===== config.mk =====
export PLATFORM = asap7
export DESIGN_NAME = matrix_mult_param
export DESIGN_NICKNAME = d
export VERILOG_FILES = /design/src/rtl/matrix_mult_pkg.sv /design/src/rtl/matrix_mult_param_mac.sv /design/src/rtl/matrix_mult_param.sv
export SDC_FILE = /design/constraint.sdc
export NUM_CORES = 1
export LEC_CHECK = 0
export ABC_CLOCK_PERIOD_IN_PS = 757
export BUFFER_PORTS_ARGS = -buffer_cell BUFx2_ASAP7_75t_R
export CAP_MARGIN = 20
export CORE_MARGIN = 2
export CORE_UTILIZATION = 59
export CORNER = BC
export CTS_BUF_LIST = BUFx8_ASAP7_75t_R
export DETAILED_ROUTE_END_ITERATION = 12
export GPL_ROUTABILITY_DRIVEN = 0
export GPL_TIMING_DRIVEN = 0
export PLACE_DENSITY = 0.81
export SLEW_MARGIN = 20
export SYNTH_ARGS = -nofsm -noshare
export SYNTH_HDL_FRONTEND = slang
export SYNTH_SLANG_ARGS = --single-unit

===== constraint.sdc =====
# times in ps, capacitances in fF
create_clock -name clk -period 757 [get_ports clk]
set_input_delay 151.4 -clock clk [delete_from_list [all_inputs] [get_ports clk]]
set_output_delay 151.4 -clock clk [all_outputs]
set_load 5 [all_outputs]

===== src/rtl/matrix_mult_pkg.sv =====
// Shared types and helpers for the parametrised matrix multiplier.
// Holds the FSM state encoding, default sizes and index arithmetic helpers.
package matrix_mult_pkg;

    localparam int DEF_N      = 4;
    localparam int DEF_DATA_W = 8;
    localparam int DEF_ACC_W  = 20;

    typedef enum logic [1:0] {
        ST_IDLE,
        ST_MAC,
        ST_WRITE,
        ST_DONE
    } state_t;

    // Width of a row-major element address for an n x n matrix.
    function automatic int addr_width(input int n);
        return (n * n > 1) ? $clog2(n * n) : 1;
    endfunction

    // Width of a single row/column/k counter for an n x n matrix.
    function automatic int index_width(input int n);
        return (n > 1) ? $clog2(n) : 1;
    endfunction

    // Row-major flattening of (row, col) into an element index.
    function automatic int flat_index(input int n, input int row, input int col);
        return row * n + col;
    endfunction

endpackage


===== src/rtl/matrix_mult_param_mac.sv =====
// Single time-shared multiply-accumulate stage.
// Multiplies two operands (signed or unsigned), extends the product to the
// accumulator width and adds it to either the running sum or a fresh start value.
module mac_unit
    import matrix_mult_pkg::*;
#(
    parameter int DATA_W = DEF_DATA_W,
    parameter int ACC_W  = DEF_ACC_W
) (
    input  logic              clk,
    input  logic              reset,
    input  logic              en,
    input  logic              load,
    input  logic              signed_mode,
    input  logic [DATA_W-1:0] a,
    input  logic [DATA_W-1:0] b,
    input  logic [ACC_W-1:0]  init,
    output logic [ACC_W-1:0]  acc
);

    localparam int PW = 2 * DATA_W;

    logic signed [PW-1:0]    prod_s;
    logic        [PW-1:0]    prod_u;
    logic signed [ACC_W-1:0] ext_s;
    logic        [ACC_W-1:0] ext_u;
    logic        [ACC_W-1:0] product;
    logic        [ACC_W-1:0] base;

    // Form the product in both interpretations and pick the extension that matches the mode.
    always_comb begin
        prod_s  = PW'($signed(a)) * PW'($signed(b));
        prod_u  = PW'(a) * PW'(b);
        ext_s   = ACC_W'(prod_s);
        ext_u   = ACC_W'(prod_u);
        product = signed_mode ? ext_s : ext_u;
        base    = load ? init : acc;
    end

    // Accumulate one product per enabled cycle; the sum wraps at the accumulator width.
    always_ff @(posedge clk) begin
        if (reset) begin
            acc <= '0;
        end else if (en) begin
            acc <= base + product;
        end
    end

endmodule


===== src/rtl/matrix_mult_param.sv =====
// Parametrised N x N matrix multiplier with register-style operand/result access.
// Computes C = A*B or C += A*B using one shared MAC, one product per cycle,
// followed by one write-back cycle per result element.
module matrix_mult_param
    import matrix_mult_pkg::*;
#(
    parameter int N      = DEF_N,
    parameter int DATA_W = DEF_DATA_W,
    parameter int ACC_W  = DEF_ACC_W,
    localparam int AW    = addr_width(N)
) (
    input  logic              clk,
    input  logic              reset,
    input  logic              start,
    input  logic              signed_mode,
    input  logic              accum_mode,
    input  logic              wr_en,
    input  logic              wr_sel,
    input  logic [AW-1:0]     wr_addr,
    input  logic [DATA_W-1:0] wr_data,
    input  logic [AW-1:0]     rd_addr,
    output logic [ACC_W-1:0]  rd_data,
    output logic              busy,
    output logic              done
);

    localparam int IW    = index_width(N);
    localparam int DEPTH = N * N;
    localparam logic [IW-1:0] LAST_IDX = IW'(N - 1);

    logic [DATA_W-1:0] mem_a [DEPTH];
    logic [DATA_W-1:0] mem_b [DEPTH];
    logic [ACC_W-1:0]  mem_c [DEPTH];

    state_t         state;
    logic [IW-1:0]  i_idx;
    logic [IW-1:0]  j_idx;
    logic [IW-1:0]  k_idx;
    logic           signed_lat;
    logic           accum_lat;

    logic [AW-1:0]     a_addr;
    logic [AW-1:0]     b_addr;
    logic [AW-1:0]     c_addr;
    logic [ACC_W-1:0]  acc_init;
    logic [ACC_W-1:0]  acc;
    logic              mac_en;
    logic              mac_load;

    // Element addresses for the current (i, k) operand, (k, j) operand and (i, j) result.
    always_comb begin
        a_addr   = AW'(flat_index(N, int'(i_idx), int'(k_idx)));
        b_addr   = AW'(flat_index(N, int'(k_idx), int'(j_idx)));
        c_addr   = AW'(flat_index(N, int'(i_idx), int'(j_idx)));
        acc_init = accum_lat ? mem_c[c_addr] : '0;
        mac_en   = (state == ST_MAC);
        mac_load = (k_idx == '0);
    end

    mac_unit #(
        .DATA_W (DATA_W),
        .ACC_W  (ACC_W)
    ) u_mac (
        .clk         (clk),
        .reset       (reset),
        .en          (mac_en),
        .load        (mac_load),
        .signed_mode (signed_lat),
        .a           (mem_a[a_addr]),
        .b           (mem_b[b_addr]),
        .init        (acc_init),
        .acc         (acc)
    );

    // Operand writes land only while idle so A and B stay frozen during a computation.
    always_ff @(posedge clk) begin
        if (!reset && state == ST_IDLE && wr_en) begin
            if (wr_sel) begin
                mem_b[wr_addr] <= wr_data;
            end else begin
                mem_a[wr_addr] <= wr_data;
            end
        end
    end

    // Finished accumulator is stored into C during the write-back cycle.
    always_ff @(posedge clk) begin
        if (!reset && state == ST_WRITE) begin
            mem_c[c_addr] <= acc;
        end
    end

    // Registered read port; returns C as it stood before this edge.
    always_ff @(posedge clk) begin
        if (reset) begin
            rd_data <= '0;
        end else begin
            rd_data <= mem_c[rd_addr];
        end
    end

    // Sequencer: walks k for each (i, j), writes back, and signals completion once.
    always_ff @(posedge clk) begin
        if (reset) begin
            state      <= ST_IDLE;
            busy       <= 1'b0;
            done       <= 1'b0;
            i_idx      <= '0;
            j_idx      <= '0;
            k_idx      <= '0;
            signed_lat <= 1'b0;
            accum_lat  <= 1'b0;
        end else begin
            case (state)
                ST_IDLE: begin
                    done <= 1'b0;
                    if (start) begin
                        state      <= ST_MAC;
                        busy       <= 1'b1;
                        i_idx      <= '0;
                        j_idx      <= '0;
                        k_idx      <= '0;
                        signed_lat <= signed_mode;
                        accum_lat  <= accum_mode;
                    end
                end
                ST_MAC: begin
                    if (k_idx == LAST_IDX) begin
                        k_idx <= '0;
                        state <= ST_WRITE;
                    end else begin
                        k_idx <= k_idx + 1'b1;
                    end
                end
                ST_WRITE: begin
                    if (j_idx == LAST_IDX) begin
                        j_idx <= '0;
                        if (i_idx == LAST_IDX) begin
                            i_idx <= '0;
                            state <= ST_DONE;
                            busy  <= 1'b0;
                            done  <= 1'b1;
                        end else begin
                            i_idx <= i_idx + 1'b1;
                            state <= ST_MAC;
                        end
                    end else begin
                        j_idx <= j_idx + 1'b1;
                        state <= ST_MAC;
                    end
                end
                ST_DONE: begin
                    done  <= 1'b0;
                    state <= ST_IDLE;
                end
                default: begin
                    state <= ST_IDLE;
                    busy  <= 1'b0;
                    done  <= 1'b0;
                end
            endcase
        end
    end

endmodule


Word-level counts from Yosys, hierarchy flattened
Memory sizes are Yosys's and may differ from the RTL's. A register that Yosys moved wholly into a read port is not among the register bits.
Index checks and enable logic that the tools add are counted.
{"block": "word_totals", "reg_bits": 32, "mem_bits_rw": 576, "input_bits": 23, "out_inout_bits": 22, "memories": 3}
{"block": "op_classes", "n_addsub": 7, "n_mul": 2, "eq_ne": 10, "mux": 31, "n_reduce_logical": 17}
{"name": "mem_c", "depth": 16, "word_bits": 20, "read_ports": 2, "rd_ports_with_merged_regs": 1, "wr": 1, "line_no": "matrix_mult_param.sv:33", "source": "logic [ACC_W-1:0] mem_c [DEPTH];"}
{"name": "mem_a", "depth": 16, "word_bits": 8, "read_ports": 1, "rd_ports_with_merged_regs": 0, "wr": 1, "line_no": "matrix_mult_param.sv:31", "source": "logic [DATA_W-1:0] mem_a [DEPTH];"}
{"name": "mem_b", "depth": 16, "word_bits": 8, "read_ports": 1, "rd_ports_with_merged_regs": 0, "wr": 1, "line_no": "matrix_mult_param.sv:32", "source": "logic [DATA_W-1:0] mem_b [DEPTH];"}
{"cell": "$mux 20", "n": 3}
{"cell": "$mul 8x8->16", "n": 2}
{"cell": "$add 20x20->20", "n": 1}
{"cell": "$mux 2", "n": 9}
{"cell": "$mux 1", "n": 13}
{"cell": "$add 4x2->4", "n": 3}
{"cell": "$pmux 2 s2", "n": 3}
{"cell": "$eq 2x2->1 const B", "n": 5}
{"cell": "$pmux 2 s4", "n": 1}
{"cell": "$reduce_and 2->1", "n": 4}
{"cell": "$add 2x1->2 const B", "n": 3}
{"cell": "$ne 2x1->1 const B", "n": 3}
{"cell": "$reduce_and 3->1", "n": 2}
{"cell": "$reduce_bool 2->1", "n": 3}
{"cell": "$logic_not 2->1", "n": 2}
{"cell": "$pmux 1 s2", "n": 2}
{"cell": "$reduce_and 4->1", "n": 1}
{"cell": "$logic_and 1x1->1", "n": 3}
{"cell": "$eq 2x1->1 const B", "n": 1}
{"cell": "$ne 2x2->1 const B", "n": 1}
{"cell": "$reduce_or 2->1", "n": 1}
{"cell": "$logic_not 1->1", "n": 1}

Logic depth before layout (Yosys ltp)
Gate-level depths: netlist of run 1.
{"block": "depth", "depth_word": 5, "depth_mapped": 39}

Hierarchy
A second synthesis of run 1 with hierarchy kept.
{"block": "hier_totals", "cells_unflattened": 4442, "area_unflattened_um2": 544.126}
{"mod": "matrix_mult_param", "n_inst": 1, "cells_each": 3665, "area_each_um2": 454.065, "seq_area_each_um2": 177.293}
{"mod": "mac_unit", "n_inst": 1, "cells_each": 777, "area_each_um2": 90.061, "seq_area_each_um2": 5.832}

Worst setup path before layout of run 1
No wires, ideal clock.
{"block": "synth_timing", "path_kind": "register to register", "startpoint": "register j_idx[0]", "endpoint": "register u_mac.acc[18]", "setup_ps": 15.4, "arrival_time_ps": 828.4, "required_ps": 741.6, "path_slack_ps": -86.8, "path_stages_with_launch": 40, "path_buffers": 13, "synth_period_minus_slack_ps": 843.8, "path_cell_list": "DFFHQNx1 > BUFx6f > BUFx6f > BUFx3 > BUFx3 > BUFx3 > BUFx2 > BUFx3 > BUFx2 > BUFx2 > BUFx2 > BUFx2 > BUFx2 > BUFx2 > NOR2x1 > AO21x1 > AO21x1 > OA211x2 > [4 not listed] > FAx1 > FAx1 > INVx1 > FAx1 > INVx1 > FAx1 > INVx1 > MAJx2 > MAJx2 > MAJx2 > MAJx2 > MAJx2 > AO21x1 > AO221x1 > AO32x1 > MAJx2 > OAI21x1 > AND4x2"}
{"block": "synth_between", "elab_chain_cells": 5, "elab_cells_between_ends": 10}
{"item": "start, declared", "line_no": "matrix_mult_param.sv:37", "source": "logic [IW-1:0] j_idx;"}
{"item": "start signal, assigned", "line_no": "matrix_mult_param.sv:148", "source": "j_idx <= j_idx + 1'b1;"}
{"item": "$add 4x2->4", "line_no": "matrix_mult_pkg.sv:28", "source": "return row * n + col;"}
{"item": "$mem_v2 16x8 / $mem_v2 16x20 (equally long branches)"}
{"item": "$mul 8x8->16, or another cell as far along", "line_no": "matrix_mult_param_mac.sv:33", "source": "prod_u = PW'(a) * PW'(b);"}
{"item": "$mux 20 (on tied branches)", "line_no": "matrix_mult_param_mac.sv:36, matrix_mult_param_mac.sv:37"}
{"item": "$add 20x20->20 (*)", "line_no": "matrix_mult_param_mac.sv:45", "source": "acc <= base + product;"}
{"item": "end signal, assigned", "line_no": "matrix_mult_param_mac.sv:45"}
{"item": "end, declared", "line_no": "matrix_mult_param_mac.sv:18", "source": "output logic [ACC_W-1:0] acc"}
Every way passes the cells marked *; elsewhere a longest branch is shown, timed or not.
A chain may end at the register's enable or synchronous reset.

Worst setup path after layout of run 1
{"block": "layout_timing", "startpoint": "register i_idx[0]", "endpoint": "register u_mac.acc[19]"}
{"block": "layout_between", "elab_chain_cells": 5, "elab_cells_between_ends": 10}
{"item": "start, declared", "line_no": "matrix_mult_param.sv:36", "source": "logic [IW-1:0] i_idx;"}
{"item": "start signal, assigned", "line_no": "matrix_mult_param.sv:144", "source": "i_idx <= i_idx + 1'b1;"}
{"item": "$add 4x2->4", "line_no": "matrix_mult_pkg.sv:28"}
{"item": "$mem_v2 16x8 / $mem_v2 16x20 (equally long branches)"}
{"item": "$mul 8x8->16, or another cell as far along", "line_no": "matrix_mult_param_mac.sv:33"}
{"item": "$mux 20 (on tied branches)", "line_no": "matrix_mult_param_mac.sv:36, matrix_mult_param_mac.sv:37"}
{"item": "$add 20x20->20 (*)", "line_no": "matrix_mult_param_mac.sv:45"}
Marks and branches as above.

==> results of run 1 <==
how the worst max path moves through the flow:
stage                                from  cells after the start                    endpoint
floorplan           k_idx[0]$_SDFFE_PP0P_                     34  u_mac.acc[17]$_SDFFE_PP0P_
global placement    j_idx[1]$_SDFFE_PP0P_                     36  u_mac.acc[18]$_SDFFE_PP0P_
detailed placement  j_idx[1]$_SDFFE_PP0P_                     36  u_mac.acc[18]$_SDFFE_PP0P_
CTS                 k_idx[0]$_SDFFE_PP0P_                     35  u_mac.acc[17]$_SDFFE_PP0P_
global route        k_idx[0]$_SDFFE_PP0P_                     35  u_mac.acc[17]$_SDFFE_PP0P_
finish              i_idx[0]$_SDFFE_PP0P_                     31  u_mac.acc[19]$_SDFFE_PP0P_
layout make-up:
| cell class | instances | share of cell area |
|---|---|---|
| Buffer | 397 | 0.05569 |
| Clock buffer | 89 | 0.02575 |
| Clock inverter | 35 | 0.003688 |
| Inverter | 432 | 0.03139 |
| Multi-Input combinational cell | 3244 | 0.5533 |
| Sequential cell | 628 | 0.3029 |
| Tap cell | 286 | 0.01379 |
| Timing Repair Buffer | 98 | 0.01360 |
layer usage:
layer / track usage / wire length, um / vias up
M1: - / - / 16020
M3: 0.3190 / 7990 / 4472
M7: 0.003749 / 47 / -
M2: 0.3374 / 5059 / 24183
M4: 0.06432 / 2927 / 687
M5: 0.04805 / 836 / 64
M6: 0.001679 / 52 / 13
cells in the mapped netlist (16+ instances only):
cell / number
AND4x1: 27
OR2x2: 32
AO21x1: 367
OR3x1: 198
OA211x2: 471
XNOR2x2: 89
INVx1: 428
AND2x2: 219
BUFx2: 377
NOR3x1: 16
FAx1: 54
XOR2x2: 33
NOR2x1: 325
AND3x1: 97
MAJx2: 52
AOI21x1: 99
NAND2x1: 697
OR4x1: 22
BUFx3: 24
OA21x2: 295
DFFHQNx1: 628
OAI21x1: 33
power groups by stage:
stage	combinational (uW)	sequential (uW)	clock [uW]
global placement	6800	1570	0
finish	7250	1530	1020
detailed placement	6870	1570	0
global route	7500	1540	1050
CTS	7200	1530	1010
floorplan	6390	1560	0
through the flow:
step	instance area, um2	worst slack [ps]	cells	total power [uW]	setup TNS, ps
after floorplan	568.8	-34.55	4716	7951	-126.4
after global placement	580.1	-134.4	5043	8364	-905.7
after detailed placement	580.1	-135.1	5043	8438	-923.0
final	604.8	-38.15	5209	9803	-168.6
after CTS	604.6	-26.30	5208	9741	-111.7
after global routing	604.8	-55.15	5209	10090	-273.2
timing repair:
action,in CTS,in global routing
hold buffers,0,0
endpoints found under the setup margin,11,6
gates resized for setup,99,2
pin swaps,37,10
endpoints found under the hold margin,0,0
setup buffers,55,1
gates cloned,1,0
cell families after synthesis:
| kind of cell | Yosys count | synth area share |
|---|---|---|
| XOR/XNOR | 125 | 0.03541 |
| AO/OA/AOI/OAI | 1349 | 0.2591 |
| flip-flops | 628 | 0.3227 |
| adder cells (fa/ha/maj) | 106 | 0.03145 |
| AND/OR/NAND/NOR | 1664 | 0.2626 |
| buffers and inverters | 844 | 0.08867 |
registers in the layout, summed over array words and instances, names as in the netlist, 2 cells and up:
register   flops
i_idx          2
j_idx          2
k_idx          2
mem_a        128
mem_b        128
mem_c        320
rd_data       20
state          2
u_mac.acc     20
critical path: cells and delay by family (launching register included):
kind | cells | cell delay (ps)
buf+inv | 4 | 92
fa+ha+maj | 4 | 127
xor+xnor | 6 | 141
flops | 1 | 53
simple gates | 8 | 164
compound gates | 9 | 194
==> impl_metrics.tcl, run 1 <==
set metrics [dict create \
    slew_headroom 0.7081 \
    clk_pin_slew_ps 12 \
    gr-usage-all-layers 0.1580 \
    power.leakage_uw 0.4464 \
    powerDensity_nw_per_um2 16210 \
    h-tree-depth 3 \
    r2r_setup_slack_ps -38 \
    post-route-util 0.6350 \
    status "finished, violations left" \
    first_pass_iters 5 \
    rsz0062_at_grt "yes" \
    worstPathArrival_ps 856 \
    cts_tree "done" \
    p_int_uw 5955 \
    irDropWorstVdd_uv 23630 \
    cts_buffers 74 \
    die_area_um2 1226 \
    syn_area_per_cell_um2 0.1203 \
    p_clk_frac 0.104 \
    yosys-top-cells-area "DFFHQNx1, NAND2x1, OA211x2" \
    fin_nets 4952 \
    switching_share 0.3925 \
    post_route_cells_drive_above_1_share 0.3788 \
    diodes 0 \
    die_height_um 35.01 \
    via_count 45439 \
    min_period_ps 795.1 \
    synth_top_cell_area_share 0.3227 \
    grt_max_degree 29 \
    cts_max_path_buffers 3 \
    syn_area_um2 567.5 \
    maxCapViolations 0 \
    ys_seq_area_frac 0.3227 \
    hold_class "reg2reg" \
    fin_worst_hold_slack_ps 39.69 \
    grt_pass1_vias 38713 \
    io_pins 45 \
    ys_seq_elements 628 \
    drc 0 \
    violations "setup timing" \
    clock_latency_ps 76 \
    final_common_cell "NAND2x1" \
    syn2layout_area_growth_pct 6.583 \
    grt_first_pass_wirelength_um 23730 \
    path_class "reg2reg" \
    portBuffers 41 \
    seqPwrFrac 0.156 \
    cp-end-kind "register" \
    min_from "mem_c[12][2]$_DFFE_PP_" \
    place_hpwl_um 12290 \
    max_freq_mhz 1258 \
    core_um2 952.4 \
    wl_um 16910 \
    setup_ws_ps -38.15 \
    final_cell_mix "NAND2x1, DFFHQNx1, OA211x2" \
    combPwrFrac 0.740 \
    tightestPinTransition_ps 93.42 \
    hold_viol 0 \
    crit_required_ps 818 \
    via_per_inst 8.723 \
    critPathLaunchType "register" \
    crit_fanout 10 \
    postSynth.asyncResetShare 0 \
    drv_slew 0 \
    setup_viol 6 \
    grt_remaining_overflow 0 \
    r2r-end "u_mac.acc[19]$_SDFFE_PP0P_" \
    holdPathEnd "mem_c[12][2]$_DFFE_PP_" \
    multi_input_area_um2 334.6 \
    min_period_over_period 1.050 \
    ys.flop_type "DFFHQNx1" \
    cpMaxStageDelayCell "DFFHQNx2" \
    clock_sinks 628 \
    start_util 0.5958 \
    switching_power_uw 3848 \
    slowest_delay_ps 53 \
    fillers 5058 \
    drt-initial-drc-count 1356 \
    clock_skew_ps 7.092 \
    ff_latch_area_um2 183.2 \
    yosysTopAreaCell "DFFHQNx1" \
    worstRegToRegCells 31 \
    timing.rr.start "i_idx[0]$_SDFFE_PP0P_" \
    yosys_warnings 1 \
    ant_nets 0 \
    synth_fp_nets 4793 \
    syn_inst 4716 \
    wl_per_cell_um 3.247 \
    ys_types 52 \
    die_w_um 35.01 \
    cp_common_cell "XNOR2x2" \
    clockRootBuffer "BUFx8" \
    rows 114 \
    hold_depth 1 \
]
No activity file was read; power rests on OpenSTA's default activity.
==> inputs of run 2 (changes only) <==
--- a/config.mk
+++ b/config.mk
@@ -19,4 +19,6 @@
 export SLEW_MARGIN = 20
 export SYNTH_ARGS = -nofsm -noshare
 export SYNTH_HDL_FRONTEND = slang
+export SYNTH_HIERARCHICAL = 1
+export SYNTH_MINIMUM_KEEP_SIZE = 0
 export SYNTH_SLANG_ARGS = --single-unit
==> impl_metrics.tcl, run 2 <==
set metrics [dict create \
    hold_viol 0 \
    final_common_cell "NAND2x1" \
    min_period_over_period 1.020 \
    cp-end-kind "register" \
    post_route_cells_drive_above_1_share 0.4154 \
    grt_pass1_vias 35548 \
    power.leakage_uw 0.4128 \
    cts_tree "done" \
    core_um2 907.9 \
    hold_class "reg2reg" \
    worstRegToRegCells 30 \
    rows 111 \
    clock_sinks 628 \
    final_cell_mix "NAND2x1, DFFHQNx1, OA21x2" \
    first_pass_iters 6 \
    setup_ws_ps -14.80 \
    syn_inst 4442 \
    layout.cells.non_filler 4951 \
    h-tree-depth 3 \
    clock_skew_ps 5.625 \
    gr-usage-all-layers 0.1393 \
    holdPathEnd "mem_c[2][18]$_DFFE_PP_" \
    violations "setup timing" \
    drc 0 \
    largest_reg_flops 320 \
    cts_buffers 74 \
    cts_hold_buf 0 \
    die_area_um2 1181 \
    fillers 4824 \
    via_count 40950 \
    worstPathArrival_ps 832 \
    start_util 0.5993 \
    ff_latch_area_um2 183.1 \
    tightestPinTransition_ps 104.8 \
    status "finished, violations left" \
    max_freq_mhz 1296 \
    top_regs "mem_c: 320 flops, mem_a: 128 flops, mem_b: 128 flops" \
    wl_um 14290 \
    fin_nets 4706 \
    yosys_warnings 33 \
    crit_required_ps 817 \
    yosysTopAreaCell "DFFHQNx1" \
    fin_tns_setup_ps -42.57 \
    synth_top_cell_area_share 0.3365 \
    hold_depth 1 \
    cp_common_cell "FAx1" \
    ys.flop_type "DFFHQNx1" \
    die_w_um 34.37 \
    min_period_ps 771.8 \
    multi_input_area_um2 314.4 \
    drv_slew 0 \
    via_per_inst 8.271 \
    die_height_um 34.37 \
    diodes 0 \
    yosys-top-cells-count "NAND2x1, DFFHQNx1, OA21x2" \
    path_class "reg2reg" \
    syn_area_per_cell_um2 0.1225 \
    cpMaxStageDelayCell "FAx1" \
    timing.rr.start "j_idx[0]$_SDFFE_PP0P_" \
    wl_per_cell_um 2.886 \
    regMostFlops "mem_c" \
    powerDensity_nw_per_um2 14870 \
    clk_pin_slew_ps 11 \
    min_from "mem_c[2][18]$_DFFE_PP_" \
    synth_most_common_cell "NAND2x1" \
    ys_types 44 \
    io_pins 45 \
    synth_fp_nets 4524 \
    cts_max_path_buffers 3 \
    grt_max_degree 20 \
    place_hpwl_um 10730 \
    clockRootBuffer "BUFx8" \
    critPathLaunchType "register" \
    ant_nets 0 \
    drt-initial-drc-count 1233 \
    syn_area_um2 544.1 \
    ys_seq_area_frac 0.3365 \
    postSynth.asyncResetShare 0 \
    ys_seq_elements 628 \
    maxCapViolations 0 \
    r2r_setup_slack_ps -15 \
    grt_first_pass_wirelength_um 20760 \
    slowest_delay_ps 41 \
    grt_remaining_overflow 0 \
    rsz0062_at_grt "yes" \
    syn2layout_area_growth_pct 7.200 \
    dpl.cell_count 4762 \
    clock_latency_ps 73 \
    yosys-top-cells-area "DFFHQNx1, NAND2x1, OA21x2" \
    fin_worst_hold_slack_ps 41.10 \
    post-place-ws_ps -94.87 \
    irDropWorstVdd_uv 21390 \
    setup_viol 4 \
    slew_headroom 0.6726 \
    portBuffers 42 \
    crit_fanout 10 \
    r2r-end "u_mac/acc[18]$_SDFFE_PP0P_" \
]
[run 2: area by class of cell]
type / count / share of cell area
Tap cell: 278 / 0.01390
Inverter: 400 / 0.03022
Buffer: 373 / 0.05744
Clock buffer: 88 / 0.02640
Clock inverter: 37 / 0.003199
Timing Repair Buffer: 109 / 0.01582
Multi-Input combinational cell: 3038 / 0.5391
Sequential cell: 628 / 0.3140
[run 2: repair_timing]
action,in CTS,in global routing
pin swaps,32,43
hold endpoints to repair,0,0
setup buffers,39,22
cloned,5,1
gates resized for setup,90,9
endpoints found under the setup margin,8,5
[run 2: logic make-up after synthesis]
| group | Yosys count | synth area share |
|---|---|---|
| XOR/XNOR | 132 | 0.03909 |
| buffers and inverters | 776 | 0.08778 |
| flip-flops | 628 | 0.3365 |
| AO/OA/AOI/OAI | 1360 | 0.2691 |
| adder cells (fa/ha/maj) | 103 | 0.03274 |
| AND/OR/NAND/NOR | 1443 | 0.2347 |
[run 2: worst max-delay path by stage]
stage	from	to	slack, ps	depth (start not counted)
final	j_idx[0]$_SDFFE_PP0P_	u_mac/acc[18]$_SDFFE_PP0P_	-15	30
after global routing	j_idx[0]$_SDFFE_PP0P_	u_mac/acc[18]$_SDFFE_PP0P_	-35	31
after CTS	j_idx[0]$_SDFFE_PP0P_	u_mac/acc[18]$_SDFFE_PP0P_	-17	30
after detailed placement	k_idx[0]$_SDFFE_PP0P_	u_mac/acc[18]$_SDFFE_PP0P_	-95	29
after global placement	j_idx[0]$_SDFFE_PP0P_	u_mac/acc[18]$_SDFFE_PP0P_	-92	29
after floorplan	j_idx[0]$_SDFFE_PP0P_	u_mac/acc[18]$_SDFFE_PP0P_	-24	30
[run 2: worst max-delay path: cells and delay by family, from the launching register on]
kind | cells | cell delay (ps)
flip-flops | 1 | 39
AO/OA/AOI/OAI | 9 | 195
AND/OR/NAND/NOR | 6 | 125
adder cells (fa/ha/maj) | 7 | 198
XOR/XNOR | 3 | 84
buffers and inverters | 5 | 103
[run 2: where the power goes]
| group | internal [uW] | switching (uW) | total (uW) |
|---|---|---|---|
| sequential | 1400 | 105 | 1510 |
| clock | 536 | 466 | 1000 |
| combinational | 3480 | 2680 | 6170 |
[run 2: per-layer routing]
metal  vias to the layer above  wire length, um  global-route usage
M2                       22202             4764              0.3144
M4                         384             1993             0.03831
M6                           4               26            0.001282
M3                        3273             6907              0.2863
M1                       15065                -                   -
M5                          22              579             0.03658
M7                           -               17            0.001498
[run 2: through the flow]
| stage | utilization | instance area, um2 | total power, uW |
|---|---|---|---|
| 2_1_floorplan | - | 546.1 | 6848 |
| 3_3_place_gp | 0.6137 | 557.2 | 7209 |
| 3_5_place_dp | 0.6137 | 557.2 | 7253 |
| 4_1_cts | 0.6399 | 581.0 | 8519 |
| 5_1_grt | 0.6425 | 583.3 | 8948 |
| 6_report | 0.6425 | 583.3 | 8676 |
==> inputs of run 3 (changes only) <==
--- a/config.mk
+++ b/config.mk
@@ -16,6 +16,7 @@
 export GPL_ROUTABILITY_DRIVEN = 0
 export GPL_TIMING_DRIVEN = 0
 export PLACE_DENSITY = 0.81
+export SETUP_SLACK_MARGIN = 50.0
 export SLEW_MARGIN = 20
 export SYNTH_ARGS = -nofsm -noshare
 export SYNTH_HDL_FRONTEND = slang
==> impl_metrics.tcl, run 3 (synthesis results as in run 2) <==
set metrics [dict create \
    maxCapViolations 0 \
    final_common_cell "NAND2x1" \
    max_freq_mhz 1275 \
    cp_common_cell "MAJx2" \
    wl_per_cell_um 2.873 \
    critPathLaunchType "register" \
    grt_remaining_overflow 0 \
    worstRegToRegCells 35 \
    post-place-ws_ps -92.42 \
    final_cell_mix "NAND2x1, DFFHQNx1, OA21x2" \
    violations "setup timing" \
    worstPathArrival_ps 846 \
    place_hpwl_um 10720 \
    powerDensity_nw_per_um2 14780 \
    cts_tree "done" \
    power.leakage_uw 0.4146 \
    final_cell_area_um2 584.6 \
    die_w_um 34.37 \
    largest_reg_flops 320 \
    diodes 0 \
    cts_hold_buf 0 \
    regMostFlops "mem_c" \
    post-route-util 0.6439 \
    wl_um 14250 \
    die_area_um2 1181 \
    fillers 4730 \
    hold_class "reg2reg" \
    clk_pin_slew_ps 12 \
    m3_usage 0.2846 \
    gr-usage-all-layers 0.1389 \
    use_m4 0.04104 \
    timing.rr.start "j_idx[1]$_SDFFE_PP0P_" \
    slowest_delay_ps 40 \
    rows 111 \
    hold_depth 1 \
    top_usage_layer "M2" \
    portBuffers 42 \
    clock_sinks 628 \
    post_route_cells_drive_above_1_share 0.4175 \
    irDropWorstVdd_uv 20410 \
    crit_required_ps 818 \
    cts_buffers 74 \
    clock_latency_ps 73 \
    via_count 40809 \
    grt_max_degree 13 \
    grt_first_pass_wirelength_um 20660 \
    hold_viol 0 \
    cts_max_path_buffers 3 \
    slew_headroom 0.6716 \
    ant_nets 0 \
    r2r-end "u_mac/acc[18]$_SDFFE_PP0P_" \
    via_per_inst 8.226 \
    setup_ws_ps -27.27 \
    drv_slew 0 \
    drc 0 \
    io_pins 45 \
    grt_pass1_vias 35064 \
    min_period_ps 784.3 \
    top_regs "mem_c: 320 flops, mem_a: 128 flops, mem_b: 128 flops" \
    start_util 0.5993 \
    fin_nets 4709 \
    clock_skew_ps 5.507 \
    h-tree-depth 3 \
    placed_area_um2 557.2 \
    path_class "reg2reg" \
    crit_fanout 8 \
    cp-end-kind "register" \
    die_height_um 34.37 \
    min_period_over_period 1.036 \
    core_um2 907.9 \
    status "finished, violations left" \
    finalPower_uw 8642 \
    r2r_setup_slack_ps -27 \
    m2_usage 0.3111 \
    tightestPinTransition_ps 105.1 \
    first_pass_iters 5 \
    min_from "mem_c[2][18]$_DFFE_PP_" \
    holdPathEnd "mem_c[2][18]$_DFFE_PP_" \
    drt-initial-drc-count 1247 \
    cpMaxStageDelayCell "DFFHQNx1" \
    setup_viol 5 \
    clockRootBuffer "BUFx8" \
    syn2layout_area_growth_pct 7.436 \
    rsz0062_at_grt "yes" \
]
-- run 3: changes by cell type in the layout (fill, tap and decap cells not counted), sizes merged --
cell and delta:
INV +5, BUF +4, NAND2 +1
-- run 3: worst max-delay path: cells and delay by family (launching register included) --
family | cells | cell delay (ps)
simple gates | 4 | 80
compound gates | 7 | 163
xor+xnor | 5 | 127
buf+inv | 10 | 144
fa+ha+maj | 9 | 204
flops | 1 | 40
-- run 3: metrics by stage --
| stage | hold WS, ps | instances | setup TNS [ps] |
|---|---|---|---|
| 3_3_place_gp | 38.95 | 4762 | -392.3 |
| 2_1_floorplan | 37.72 | 4442 | -42.54 |
| 5_1_grt | 42.36 | 4961 | -172.9 |
| 4_1_cts | 40.61 | 4940 | -66.92 |
| 6_report | 41.12 | 4961 | -106.2 |
| 3_5_place_dp | 40.52 | 4762 | -424.1 |
-- run 3: what timing repair did --
action,4_1_cts,5_1_grt
gates resized for setup,82,17
pin swaps,29,42
setup buffers,43,21
setup endpoints to repair,12,9
cloned,3,0
endpoints found under the hold margin,0,0
-- run 3: power by group --
part	internal, uW	switching [uW]	total (uW)	leakage (uW)
Sequential	1400	104	1510	0.0904
Clock	551	480	1030	0.0149
Combinational	3440	2670	6100	0.309
-- run 3: per-layer routing --
metal / vias to the layer above / routed length (um)
M1: 15078 / -
M2: 22155 / 4769
M3: 3150 / 6890
M4: 399 / 1961
M5: 25 / 608
M6: 2 / 13
M7: - / 9
-- run 3: how the worst max path moves through the flow --
stage,startpoint,to,slack [ps]
after floorplan,j_idx[0]$_SDFFE_PP0P_,u_mac/acc[18]$_SDFFE_PP0P_,-24
after global placement,j_idx[0]$_SDFFE_PP0P_,u_mac/acc[18]$_SDFFE_PP0P_,-89
after detailed placement,j_idx[0]$_SDFFE_PP0P_,u_mac/acc[18]$_SDFFE_PP0P_,-92
after CTS,j_idx[0]$_SDFFE_PP0P_,u_mac/acc[18]$_SDFFE_PP0P_,-22
after global routing,j_idx[0]$_SDFFE_PP0P_,u_mac/acc[18]$_SDFFE_PP0P_,-41
final,j_idx[1]$_SDFFE_PP0P_,u_mac/acc[18]$_SDFFE_PP0P_,-27
-- run 3: cell type report --
type / count / area, um2 / share of cell area
clock buffer: 90 / 15.75 / 0.02694
tap: 278 / 8.106 / 0.01387
inverter: 400 / 17.63 / 0.03015
clock inverter: 42 / 2.333 / 0.003991
sequential: 628 / 183.1 / 0.3133
buffer: 376 / 33.80 / 0.05781
timing repair buffer: 108 / 9.258 / 0.01584
multi-input combinational: 3039 / 314.6 / 0.5381
